### config.mk
export PLATFORM = asap7
export DESIGN_NAME = ps_shift_register
export DESIGN_NICKNAME = d
export VERILOG_FILES = /design/src/rtl/ps_shift_register_pkg.sv /design/src/rtl/ps_shift_register_cell.sv /design/src/rtl/ps_shift_register.sv
export SDC_FILE = /design/constraint.sdc
export NUM_CORES = 1
export LEC_CHECK = 0
export ABC_AREA = 1
export BUFFER_PORTS_ARGS = -buffer_cell BUFx2_ASAP7_75t_R
export CAP_MARGIN = 20
export CORE_AREA = 1 1 5.1 5.3
export CORNER = WC
export DETAILED_ROUTE_END_ITERATION = 6
export DIE_AREA = 0 0 6.1 6.3
export PLACE_DENSITY_LB_ADDON = 0.15
export RECOVER_POWER = 25
export SLEW_MARGIN = 5
export SYNTH_ARGS = -nofsm -noshare
export SYNTH_HDL_FRONTEND = slang
export SYNTH_SLANG_ARGS = --single-unit
### constraint.sdc
# times in ps, capacitances in fF
create_clock -name clk -period 215 [get_ports clk]
set_clock_uncertainty 15 [all_clocks]
set_input_delay 43 -clock clk [delete_from_list [all_inputs] [get_ports clk]]
set_output_delay 43 -clock clk [all_outputs]
set_load 0.5 [all_outputs]
### src/rtl/ps_shift_register_pkg.sv
// Shared defaults for the parallel-load / serial-shift register.
package ps_shift_register_pkg;

   localparam int                         DEFAULT_WIDTH   = 8;
   localparam logic [DEFAULT_WIDTH-1:0]   DEFAULT_RST_VAL = '0;

endpackage : ps_shift_register_pkg

### src/rtl/ps_shift_register_cell.sv
// One bit of the shift register: a load/shift 2:1 mux in front of a flop
// with asynchronous active-low reset.
module ps_shift_cell #(
   parameter logic RST_BIT = 1'b0
) (
   input  logic clk,
   input  logic rst,
   input  logic load,
   input  logic din_i,
   input  logic prev_bit,
   output logic q_o
);

   logic bit_d;
   logic bit_q;

   always_comb begin
      bit_d = load ? din_i : prev_bit;
   end

   always_ff @(posedge clk or negedge rst) begin
      if (!rst) begin
         bit_q <= RST_BIT;
      end else begin
         bit_q <= bit_d;
      end
   end

   assign q_o = bit_q;

endmodule : ps_shift_cell

### src/rtl/ps_shift_register.sv
// Parallel-load, MSB-first serial-shift register with serial input and
// a full parallel tap; built from WIDTH single-bit cells.
module ps_shift_register
   import ps_shift_register_pkg::*;
#(
   parameter int               WIDTH   = DEFAULT_WIDTH,
   parameter logic [WIDTH-1:0] RST_VAL = '0
) (
   input  logic             clk,
   input  logic             rst,
   input  logic             load,
   input  logic [WIDTH-1:0] din,
   input  logic             sin,
   output logic             sout,
   output logic [WIDTH-1:0] qout
);

   // The MSB-out shift needs at least one bit of history besides the output.
   if (WIDTH < 2) begin : g_width_check
      $error("ps_shift_register: WIDTH must be >= 2");
   end

   logic [WIDTH-1:0] prev_bits;

   // Each cell takes its neighbour below; bit 0 takes the serial input.
   assign prev_bits = {qout[WIDTH-2:0], sin};

   for (genvar i = 0; i < WIDTH; i++) begin : g_cell
      ps_shift_cell #(
         .RST_BIT (RST_VAL[i])
      ) u_cell (
         .clk      (clk),
         .rst      (rst),
         .load     (load),
         .din_i    (din[i]),
         .prev_bit (prev_bits[i]),
         .q_o      (qout[i])
      );
   end

   assign sout = qout[WIDTH-1];

endmodule : ps_shift_register

==> flow_results.org, run 1 <==
** Status
- The flow ran to the end, but the final reports show violations.
- The final reports fail on setup timing.

** Synth
- Number of unique standard cell types used by synthesis :: 9
- Instance count of the mapped netlist :: 44
- Share of synthesized cell area in full adder, half adder and majority cells :: 0
- Post-synthesis share of cell area spent on and, or, nand and nor gates :: 0.1315
- Main combinational cell family by area after synthesis :: buffers and inverters
- The mapped netlist covers 6.211 um^2.
- For this run, the number of Yosys warnings is 1.
- Mean cell area of the mapped netlist :: 0.1412 um^2
- Share of the synthesized area in compound gates (AO/OA/AOI/OAI) :: 0.1502
- Sequential element share of the synthesized area :: 0.4883
- Flip-flop and latch count after synthesis :: 8
- Of the total synthesized cell area, the portion taken by XOR and XNOR cells is 0.

** Route
- Drt total wl :: around 110 um
- Number of vias in the routed layout :: 476
- M2 layer wirelength in the final routing :: between 30 and 40 um
- Number of nets with antenna violations after detailed routing :: 0
- Before antenna repair, the detailed router went through 2 iterations.
- After detailed routing, the M4 layer carries roughly 17 um of wire.
- The first routing iteration left 4 violations.
- For this run, design rule violations remaining after detail routing come to 0.
- Via count normalized by instance count :: 4.139
- Summed over all nets, wire length on M3 after detailed routing comes to about 48 um.
- After detailed routing, the average wire length per cell comes to 0.9217 um.

** Layout
- The register with the most flip-flops in the layout has 8 of them.
- For this run, the number of standard cells in the final layout without fillers is 115.
- Area growth, synth to finish :: 60.57%
- In the layout the commonest cells are BUFx2, BUFx3, INVx1.
- Measured on the finished design, the core utilization comes to 0.6080.
- Multi-input logic area :: 1.750 um^2
- Final-stage net count :: 99
- Most frequent standard cell in the layout excluding fill and tap cells :: BUFx2
- 0 antenna diodes ended up in the layout.
- Counting the fill cells in the layout gives a little over 100.
- Fraction of final layout cells sized beyond drive strength 1 :: 0.5412
- With fillers left out, the area of the finished cells amounts to ~10 um^2.
- Summing all flip-flop and latch instances after layout gives around 3.0 um^2.

** Worst setup path
- The cell family contributing the most delay on the critical path is flip-flops.
- The worst setup path is of the flop to primary output kind.
- Critical-path maximum fanout :: 2
- Worst reg2reg path startpoint :: g_cell[4].u_cell.q_o
- STA classifies the critical path startpoint as a flop.
- Reg-to-reg endpoint :: g_cell[5].u_cell.q_o
- For flop-to-flop paths, the worst setup slack is -3 ps.
- Reg2Reg Depth :: 3
- CP max stage delay :: roughly 94 ps
- The worst setup path is captured at a primary output.
- Slowest cell on the critical path :: DFFASRHQNx1
- The critical path contains buffers and inverters numbering 2 combined.
- The signal on the critical path passes through INVx1, BUFx3.
- Signal arrival time at the worst endpoint :: 195 ps
- CP Data Required Time :: 157 ps

** STA
- Timing would allow up to 3.955 GHz.
- The final max-slew violation count came to 0.
- Setup ws final :: -37.87 ps
- Setup TNS after final layout :: -324.2 ps
- Setup violations remaining at the end of the flow were counted as 10.
- The final count of hold timing violations is 0.
- The smallest clock period supported by the final layout is computed as 252.9 ps.
- Worst slew slack as a fraction of its limit :: 0.8266
- In the finished design, the share of the clock period the worst path needs comes to 1.176.
- Setup repair after global routing missed its margin :: yes
- At the pin with the least slew margin, the transition time is 55.49 ps.

** Min path
- HP Class :: input port to flop
- Cell depth of the worst hold path :: 3
- Hold path start :: din[3]
- The worst hold path terminates at g_cell[3].u_cell.q_o.

** Floorplan
- Pin placement for this block handled 21 I/O pins.
- The floorplan step set the die width to 6.100 um.
- After floorplanning, the core was sized to cover between 15 and 20 um^2.
- Initial cell density of the core :: 0.3787
- The floorplan has 15 rows.
- In this run the vertical extent of the chip is 6.300 um.
- The die covers 38.43 um^2.

** Global routing
- Layer carrying the most global-route usage :: M3
- For this run, global-route usage on M3 was measured as 0.06835.
- GRT M4 Usage :: 0.04587
- Total global routing track utilization :: 0.03992
- The total overflow left after global routing is 0.
- The via count of the first global-routing pass was 512.
- Entering global routing, the biggest net connects 9 pins.
- In the global route stage, M2 resource usage came out at 0.06023.
- The first global-routing pass estimated 183 um of wire.

** Job
- Max-cap violations in this run came to 0.

** Power
- Power per Cell Area :: 7971 nW/um^2
- Of the total power, the share spent switching nets is 0.2879.
- The internal power of the cells totals around 0.000057 W.
- VDD IR max :: ~2200 uV
- Sequential share of power :: 0.403
- Reported net switching power :: 0.00002289 W
- Total power for the finished layout comes to a little under 0.00008 W.
- Of the total power, the clock network draws 0.282.
- The share of total power dissipated in combinational logic is 0.314.
- Summed over all cells, the static leakage comes to 91.87 nW.

** Placed design
- # placed instances :: 94
- Buffers placed on the I/O ports in this run total 20.
- The congestion estimate from routability-driven global placement came to 0.4647.
- Total placed instance area :: about 8 um^2
- Placed wire-length estimate after detailed placement :: 81.10 um

** Clock network
- CTS buffer count :: 3
- Clock tree from TritonCTS :: done
- Clock tree synthesis selected as its root buffer the cell BUFx2.
- Clock-pin slew was measured on the worst setup and hold paths at 25 ps.
- Deepest clock path buffer count :: 2
- TritonCTS sink count :: 8
- Clock latency on the worst-skew pair :: 55 ps
- CTS built an H-tree with a depth of 1.
kinds of logic (layout without fill, tap and decap cells):
kind of cell	Yosys count	in the layout
simple gates	8	8
flops	8	8
compound gates	8	8
buf+inv	19	53
other cells	1	8
worst max-delay path by stage:
stage,slack [ps],endpoint,cells after the start,start
after global placement,17,qout[5],2,g_cell[5].u_cell.q_o
after floorplan,21,qout[0],2,g_cell[0].u_cell.q_o
after detailed placement,14,qout[3],2,g_cell[3].u_cell.q_o
after global routing,-53,qout[6],2,g_cell[6].u_cell.q_o
after CTS,-47,qout[5],2,g_cell[5].u_cell.q_o
final,-38,qout[6],2,g_cell[6].u_cell.q_o
Yosys cell counts:
cell type | n | area (um^2)
BUFx12f | 1 | 0.2624
BUFx2 | 8 | 0.5832
BUFx6f | 1 | 0.1458
DFFASRHQNx1 | 8 | 3.033
INVx1 | 9 | 0.3937
NAND2x1 | 6 | 0.5249
NAND2x2 | 2 | 0.2916
OAI21x1 | 8 | 0.9331
TIEHIx1 | 1 | 0.04374
power groups by stage:
stage	sequential, W	combinational, W	clock (W)
after global routing	0.0000323	0.0000264	0.0000243
final	0.0000321	0.0000250	0.0000224
after global placement	0.0000332	0.0000166	0
after detailed placement	0.0000333	0.0000166	0
after CTS	0.0000322	0.0000229	0.0000226
after floorplan	0.0000331	0.0000120	0
layer usage:
layer / share of wire / vias to the layer above
M1: - / 194
M6: 0 / 0
M7: 0 / -
M2: 0.29 / 240
M4: 0.16 / 13
M5: 0.085 / 0
M3: 0.45 / 29
through the flow:
| step | setup slack [ps] | hold WS, ps |
|---|---|---|
| after floorplan | 21.24 | -0.2478 |
| after global placement | 17.02 | 31.66 |
| after detailed placement | 14.37 | 31.49 |
| after CTS | -46.83 | 1.122 |
| after global routing | -52.76 | 0.2200 |
| final | -37.87 | 1.616 |
tightest hold or removal path, delay by kind of cell:
family,cells,cell delay (ps)
AND/OR/NAND/NOR,1,15
buffers and inverters,1,23
AO/OA/AOI/OAI,1,12
repair_timing:
action / in CTS / in global routing
pin swaps: 0 / 1
endpoints found under the setup margin: 9 / 9
hold buffers: 8 / 1
setup buffers: 6 / 3
endpoints found under the hold margin: 13 / 1
gates resized for setup: 9 / 3
layout make-up:
cell class	count	share of cell area
tie cells	8	0.03509
multi-input cells	16	0.1754
inverters	9	0.03947
repair buffers	41	0.3363
flip-flops and latches	8	0.3041
well taps	30	0.08772
clock buffers	3	0.02193
Power figures use the tool's default switching activity.
==> inputs of run 2 (changes only) <==
--- a/config.mk
+++ b/config.mk
@@ -5,13 +5,15 @@
 export SDC_FILE = /design/constraint.sdc
 export NUM_CORES = 1
 export LEC_CHECK = 0
-export ABC_AREA = 1
+export ABC_AREA = 0
 export BUFFER_PORTS_ARGS = -buffer_cell BUFx2_ASAP7_75t_R
 export CAP_MARGIN = 20
-export CORE_AREA = 1 1 5.1 5.3
+export CELL_PAD_IN_SITES_DETAIL_PLACEMENT = 1
+export CELL_PAD_IN_SITES_GLOBAL_PLACEMENT = 2
+export CORE_MARGIN = 1
+export CORE_UTILIZATION = 26
 export CORNER = WC
 export DETAILED_ROUTE_END_ITERATION = 6
-export DIE_AREA = 0 0 6.1 6.3
 export PLACE_DENSITY_LB_ADDON = 0.15
 export RECOVER_POWER = 25
 export SLEW_MARGIN = 5
==> run 2 against run 1 <==
  * The flow still finishes with violations (setup timing)
  * Worst setup slack better by 0.11 ps
  * Via count down 9.9%
  * Synthesized cell count shrank 4.5%
  * Combinational power is 14% lower
  * Non-clock buffer count fell by 10
  * Global-route usage is 0.48 points lower
  * Register-to-register slack got worse by 12 ps
  * Synthesized area decreased by 11%
  * Critical path type unchanged
  * Critical endpoint is now qout[1]
  * Largest power group unchanged
  * Highest routed layer unchanged
==> flow_results.org, run 2 <==
** Route
- Number of nets with antenna violations after detailed routing :: 0 (unchanged)
- Residual DRC count :: 0 (unchanged)
- The number of detailed-routing iterations run before antenna repair was 2 (unchanged).
- The average wire per cell in the routed design is 1.028 um (+12%).
- M2 layer wirelength in the final routing :: 35 um (+13%)
- Via count normalized by instance count :: 4.009 (-3.1%)
- The final routed wirelength across all metal layers came to 110 um (+3.8%).
- The number of design-rule violations left by the first detailed-router iteration is 6 (+2).
- The number of vias in the routed layout came to 429 (-9.9%).
- Routed wire length on M4 :: 17 um (unchanged)
- M3 routed WL :: 49 um (+2.1%)

** STA
- Setup repair after global routing could not meet its margin everywhere.
- The worst setup margin was -37.77 ps (+0.1071 ps).
- Count of final max-slew check failures :: 0 (unchanged)
- Setup-violating endpoint count in the final report :: 12 (+2)
- Final worst path period need :: 252.8 ps (-0.1071 ps)
- Worst slew slack as a fraction of its limit :: 0.8254 (-0.001158)
- Setup TNS after final layout :: -351.0 ps (-26.81 ps)
- Period utilisation layout :: 1.176 (about the same)
- Pin slew with the least headroom to its limit :: 55.86 ps (+0.3708 ps)
- The final count of hold timing violations is 0 (unchanged).
- The timing-limited maximum frequency is 3.956 GHz (about the same).
- The post-route worst hold slack was 3.792 ps (+2.176 ps).

** Power
- The combinational fraction of design power is 0.283 (-0.031).
- The total power after layout was 0.00007599 W (-4.4%).
- Power per Cell Area :: 8629 nW/um^2 (+8.2%)
- The peak supply drop was 2130 uV (-4.0%).
- Relative contribution of the clock network to total power :: 0.297 (+0.015)
- The power spent charging and discharging nets is 0.00002034 W (-11%).
- Share of total power consumed by net switching :: 0.2677 (-0.02026)
- Sequential share of power :: 0.420 (+0.017)
- The leakage dissipation was 80.61 nW (-12%).
- Internal Pwr Total :: 0.00005557 W (-1.7%)

** Synth
- The synthesized design spends more area on one cell type than any other, namely DFFASRHQNx1.
- Number of unique standard cell types used by synthesis :: 9 (unchanged)
- The area share of the largest cell type after synthesis was 0.5503 (+0.06200).
- Flip-flop and latch count after synthesis :: 8 (unchanged)
- Sequential element share of the synthesized area :: 0.5503 (+0.06200)
- Ranked by total cell area, the synthesized netlist is headed by DFFASRHQNx1, AND2x2, AO21x1.
- Counting instances in the post-synthesis netlist gives the leading cell types as BUFx2, DFFASRHQNx1, INVx1, AND2x2, AO21x1.
- The share of synthesized registers carrying an async set or reset was 1.000 (unchanged).
- Ys Warns :: 1 (unchanged)
- Area of the mapped netlist :: 5.511 um^2 (-11%)
- Main flop type after synthesis :: DFFASRHQNx1
- The average footprint of a synthesized cell was 0.1312 um^2 (-7.0%).
- The synthesized instance count is 42 (-4.5%).

** Layout
- The flip-flop count of the largest register, all copies and words added was 8 (unchanged).
- The total number of nets in the final design is 89 (-10%).
- Fraction of final layout cells sized beyond drive strength 1 :: 0.5733 (+0.03216)
- The utilization of the core after routing came to 0.4494 (-0.1586).
- Top library cells by usage in the layout, fill and taps aside :: BUFx2, BUFx3, INVx1, DFFASRHQNx1, TIEHIx1
- The area growth from synthesis to layout is 59.80%.
- The number of diodes added for antenna fixing came to 0 (unchanged).
- Leaving out fill and tap cells, the most frequent cell in the layout is BUFx2.

** Clock network
- TritonCTS built the clock tree.
- Clock tree synthesis selected as its root buffer the cell BUFx2.
- H-tree depth reported by CTS :: 1 (unchanged)
- The number of sinks handled by clock tree synthesis came to 8 (unchanged).
- Deepest clock path buffer count :: 2 (unchanged)
- The clock latency of the later-clocked register in the worst-skew pair is 55 ps (about the same).
- The clock transition at the registers of the reported paths is 24 ps (about the same).
- CTS buffer count :: 3 (unchanged)

** Worst setup path
- Worst reg2reg path startpoint :: g_cell[6].u_cell.q_o
- Tracing the worst setup path back leads to its startpoint at g_cell[1].u_cell.q_o.
- The critical path is of the flop to primary output type.
- The worst register-to-register path ends at g_cell[7].u_cell.q_o.
- The depth of the worst register-to-register path was 4 (+1).
- The critical path ends at qout[1].
- Signal arrival time at the worst endpoint :: 195 ps (about the same)
- The worst setup path is launched from a flop.
- The register-to-register path setup slack was -15 ps (-12 ps).
- Critical-path maximum fanout :: 2 (unchanged)
- Crit end category :: primary output
- The data required time of the worst path came to 157 ps (about the same).

** Status
- Violated checks :: setup timing
- Outcome :: finished, violations left

** Floorplan
- The cell row count is 16 (+1).
- Die area :: 43.61 um^2 (+13%)
- Floorplan Core Area :: 19.60 um^2 (+19%)
- Initial cell density of the core :: 0.2812 (-0.09744)
- The die outline width is 6.604 um (+8.3%).
- The vertical die dimension came to 6.604 um (+4.8%).
- The top-level port count was 21 (unchanged).

** Global routing
- Maximum number of pins on one net before global-route repair :: 10 (+1)
- The via count of the first global-routing pass is 468 (-8.6%).
- The total overflow reported by the global router came to 0 (unchanged).
- Total global routing track utilization :: 0.03514 (-0.004778)
- Wire length of the first global-routing pass :: 176 um (-3.8%)

** Placed design
- The count of port buffers added during placement was 20 (unchanged).
- Placement-stage worst setup slack :: 0.8811 ps (-13.49 ps)
- The sum of net half-perimeters after detailed placement is 88.50 um (+9.1%).
- GP Congestion :: 0.4640 (-0.15%)

** Min path
- HP Class :: input port to flop

** Job
- # Max-Cap Violations :: 0 (unchanged)
-- run 2: logic make-up after synthesis --
kind of cell,count (synthesis),synth area share
AOI/OAI and AO/OA,8,0.1296
buffers and inverters,17,0.1852
other,1,0.007937
DFF,8,0.5503
and+or+nand+nor,8,0.1270
-- run 2: per-stage QoR --
stage / instance area (um^2) / cells
global route: 8.806 / 107
CTS: 8.748 / 106
detailed placement: 7.625 / 93
floorplan: 5.817 / 49
global placement: 7.625 / 93
finish: 8.806 / 107
-- run 2: per-layer routing --
layer / share of wire / track usage / vias up
M1: - / - / 174
M2: 0.32 / 0.05226 / 216
M3: 0.45 / 0.06362 / 27
M4: 0.15 / 0.03039 / 12
M5: 0.073 / 0.03012 / 0
M6: 0 / 0 / 0
M7: 0 / 0 / -
-- run 2: timing repair --
item / 4_1_cts / 5_1_grt
hold buffers: 2 / 0
setup buffers: 8 / 3
endpoints found under the setup margin: 9 / 12
endpoints found under the hold margin: 8 / 0
pin swaps: 0 / 0
resized for setup: 12 / 1
-- run 2: worst min-delay path by stage --
stage,startpoint,to,depth (start not counted)
6_report,sin,g_cell[0].u_cell.q_o,2
3_5_place_dp,rst,g_cell[7].u_cell.q_o,1
2_1_floorplan,rst,g_cell[0].u_cell.q_o,0
5_1_grt,sin,g_cell[0].u_cell.q_o,2
4_1_cts,sin,g_cell[0].u_cell.q_o,2
3_3_place_gp,rst,g_cell[7].u_cell.q_o,1
-- run 2: worst max-delay path: stages, from the launching register on --
cell         delay (ps)
DFFASRHQNx1          88
INVx1                24
BUFx3                28
-- run 2: cell type report --
cell class,count,area (um^2)
timing repair buffer,31,2.420
tie,8,0.3499
multi-input combinational,16,1.414
fill,143,10.79
inverter,9,0.4374
tap,32,0.9331
clock buffer,3,0.2187
sequential,8,3.033
-- run 2: power by group through the flow --
stage / sequential (W) / clock [W] / combinational, W
floorplan: 0.0000324 / 0 / 0.0000108
global placement: 0.0000325 / 0 / 0.0000160
detailed placement: 0.0000326 / 0 / 0.0000160
CTS: 0.0000319 / 0.0000226 / 0.0000216
global route: 0.0000320 / 0.0000243 / 0.0000230
finish: 0.0000319 / 0.0000226 / 0.0000215
==> inputs of run 3 (changes only) <==
--- a/config.mk
+++ b/config.mk
@@ -6,6 +6,7 @@
 export NUM_CORES = 1
 export LEC_CHECK = 0
 export ABC_AREA = 0
+export ABC_CLOCK_PERIOD_IN_PS = 215
 export BUFFER_PORTS_ARGS = -buffer_cell BUFx2_ASAP7_75t_R
 export CAP_MARGIN = 20
 export CELL_PAD_IN_SITES_DETAIL_PLACEMENT = 1
@@ -14,6 +15,7 @@
 export CORE_UTILIZATION = 26
 export CORNER = WC
 export DETAILED_ROUTE_END_ITERATION = 6
+export GPL_TIMING_DRIVEN = 0
 export PLACE_DENSITY_LB_ADDON = 0.15
 export RECOVER_POWER = 25
 export SLEW_MARGIN = 5
==> run 3 against run 2 <==
  * Highest routed layer unchanged
  * Sequential power barely moved
  * Global-route usage increased by 0.22 points
  * Clock power barely moved
  * Core utilization increased by 2.0 points
  * Largest cell class unchanged
  * Non-clock buffer count rose by 4
  * Wire length rose by 2.7%
  * Sequential share of layout area is 1.5 points lower
  * Critical endpoint is now qout[6]
  * Worst hold slack better by 3.3 ps
  * Via count is 4.7% higher
  * The flow still finishes with violations (setup timing)
  * Clock-buffer cell count stayed put
  * Final area grew 4.5%
==> flow_results.org, run 3 (synthesis gave the netlist of run 2 again) <==
** Layout
- Area growth, synth to finish :: 66.94%
- The library cell used most frequently in the layout, excluding fill and tap cells, is BUFx2.
- Fraction of final layout cells sized beyond drive strength 1 :: 0.5949 (+0.02160)
- Inserted Diodes :: 0 (unchanged)
- The post-route non-filler standard cell count was 111 (+3.7%).
- Final-stage net count :: 93 (+4.5%)
- Number of flip-flops in the largest register :: 8 (unchanged)
- Top library cells by usage in the layout, fill and taps aside :: BUFx2, BUFx3, INVx1, DFFASRHQNx1, TIEHIx1

** Route
- Via count normalized by instance count :: 4.045 (+0.89%)
- The average wire per cell in the routed design is 1.018 um (-0.97%).
- The final routed wirelength across all metal layers was 113 um (+2.7%).
- Detailed Routing Iterations Pass 1 :: 1 (-1)
- First DRT Iteration DRCs :: 0 (-6)
- Number of nets with antenna violations after detailed routing :: 0 (unchanged)
- The count of unresolved DRC violations after routing was 0 (unchanged).
- Number of vias in the routed layout :: 449 (+4.7%)

** Worst setup path
- The critical-path maximum fanout came to 2 (unchanged).
- Walking the worst path, the cells encountered are INVx1, BUFx3, BUFx3.
- Crit end category :: primary output
- The critical path is of the flop to primary output type.
- CP bufs+invs :: 3 (+1)
- Critical path's most frequent cell :: BUFx3
- The largest stage delay on the critical path came to 86 ps (-2 ps).
- The arrival time at the worst endpoint came to 212 ps (+17 ps).
- On the critical path the largest part of the delay comes from flip-flops.
- CP Data Required Time :: 157 ps (about the same)
- Among all stages on the critical path, the largest delay is contributed by DFFASRHQNx1.
- CP Launch Type :: flop

** Placed design
- # placed instances :: 101 (+8.6%)
- Placed wire-length estimate after detailed placement :: 89 um (+0.56%)
- GP Congestion :: 0.4706 (+1.4%)
- The count of port buffers added during placement came to 20 (unchanged).

** STA
- Timing-limited maximum frequency :: 3.700 GHz (-6.5%)
- Setup ws final :: -55.24 ps (-17.48 ps)
- Period utilisation layout :: 1.257 (+0.08129)
- The worst slew margin relative to its limit was 0.8257 (about the same).
- Setup-violating endpoint count in the final report :: 12 (unchanged)
- Hold Fails Final Rpt :: 0 (unchanged)
- Setup repair after global routing could not meet its margin everywhere.
- Pin slew with the least headroom to its limit :: 55.78 ps (-0.08597 ps)
- Setup TNS after final layout :: -407.6 ps (-56.65 ps)
- Final worst path period need :: 270.2 ps (+17.48 ps)
- The post-route worst hold slack is 7.092 ps (+3.300 ps).
- Count of final max-slew check failures :: 0 (unchanged)

** Floorplan
- Floorplan Core Area :: 19.60 um^2 (unchanged)
- The vertical die dimension was 6.604 um (unchanged).
- Overall die width :: 6.604 um (unchanged)
- Die area :: 43.61 um^2 (unchanged)
- The cell row count was 16 (unchanged).
- Initial cell density of the core :: 0.2812 (unchanged)
- The top-level port count came to 21 (unchanged).

** Global routing
- The pin count of the biggest net entering global routing came to 10 (unchanged).
- The overall fraction of global-route tracks in use was 0.03737 (+0.002229).
- The first-pass GRT wire length came to 196 um (+11%).
- The total overflow reported by the global router came to 0 (unchanged).
- The via count of the first global-routing pass is 529 (+13%).

** Clock network
- Deepest clock path buffer count :: 2 (unchanged)
- Clock latency on the worst-skew pair :: 55 ps (about the same)
- H-tree depth reported by CTS :: 1 (unchanged)
- The number of sinks handled by clock tree synthesis came to 8 (unchanged).
- Clock tree from TritonCTS :: done
- The clock transition at the registers of the reported paths came to 24 ps (about the same).
- Buffer cell driving the clock tree root :: BUFx2
- The TritonCTS buffer count came to 3 (unchanged).

** Status
- Outcome :: finished, violations left
- The final reports fail on setup timing.

** Power
- The peak supply drop was 2329 uV (+9.4%).
- Power per Cell Area :: 8501 nW/um^2 (-1.5%)
- The leakage dissipation is 88.15 nW (+9.4%).

** Min path
- HP Class :: input port to flop

** Job
- The count of maximum capacitance violations came to 0 (unchanged).
run 3: per-stage QoR:
stage	area [um^2]	util	total power [W]	setup slack [ps]
5_1_grt	9.200	0.4695	0.00008248	-66.56
4_1_cts	9.258	0.4725	0.00007970	-56.58
2_1_floorplan	5.817	-	0.00004322	22.38
3_5_place_dp	8.209	0.4189	0.00005171	-5.777
6_report	9.200	0.4695	0.00007821	-55.24
3_3_place_gp	8.209	0.4189	0.00005152	-3.209
run 3: layer usage:
layer / vias to the layer above / wire length [um] / share of wire / global-route usage
M1: 182 / - / - / -
M2: 224 / 36 / 0.32 / 0.05492
M3: 30 / 51 / 0.45 / 0.07710
M4: 13 / 14 / 0.12 / 0.02549
M5: 0 / 10 / 0.088 / 0.02711
M6: 0 / 0 / 0 / 0
M7: - / 0 / 0 / 0
run 3: area by class of cell:
cell class / count / area [um^2]
inverters: 9 / 0.4374
clock buffers: 3 / 0.2187
fillers: 155 / 10.40
flip-flops and latches: 8 / 3.033
well taps: 32 / 0.9331
plain buffers: 2 / 0.1750
multi-input cells: 16 / 1.414
tie cells: 8 / 0.3499
repair buffers: 33 / 2.639
run 3: what timing repair did:
item / CTS / global route
setup endpoints to repair: 9 / 15
hold buffers: 2 / 1
setup buffers: 12 / 1
endpoints found under the hold margin: 8 / 1
resized for setup: 17 / 4
run 3: path summary, 6_finish.rpt:
kind | slack [ps] | cells after the start | start | endpoint
worst max-delay path | -55 | 3 | g_cell[6].u_cell.q_o | qout[6]
worst min-delay path | 7 | 2 | din[4] | g_cell[4].u_cell.q_o
worst max register to register | -37 | 5 | g_cell[6].u_cell.q_o | g_cell[7].u_cell.q_o
worst min register to register | 106 | 3 | g_cell[3].u_cell.q_o | g_cell[4].u_cell.q_o
max in group asynchronous | 149 | 3 | rst | g_cell[3].u_cell.q_o
min in group asynchronous | 15 | 3 | rst | g_cell[7].u_cell.q_o
run 3: where the power goes:
part	internal (W)	switching, W	leakage [nW]
logic	0.0000157	0.00000833	66.0
clock network	0.0000111	0.0000112	2.83
registers	0.0000309	0.000000923	19.3
total	0.0000577	0.0000205	88.2
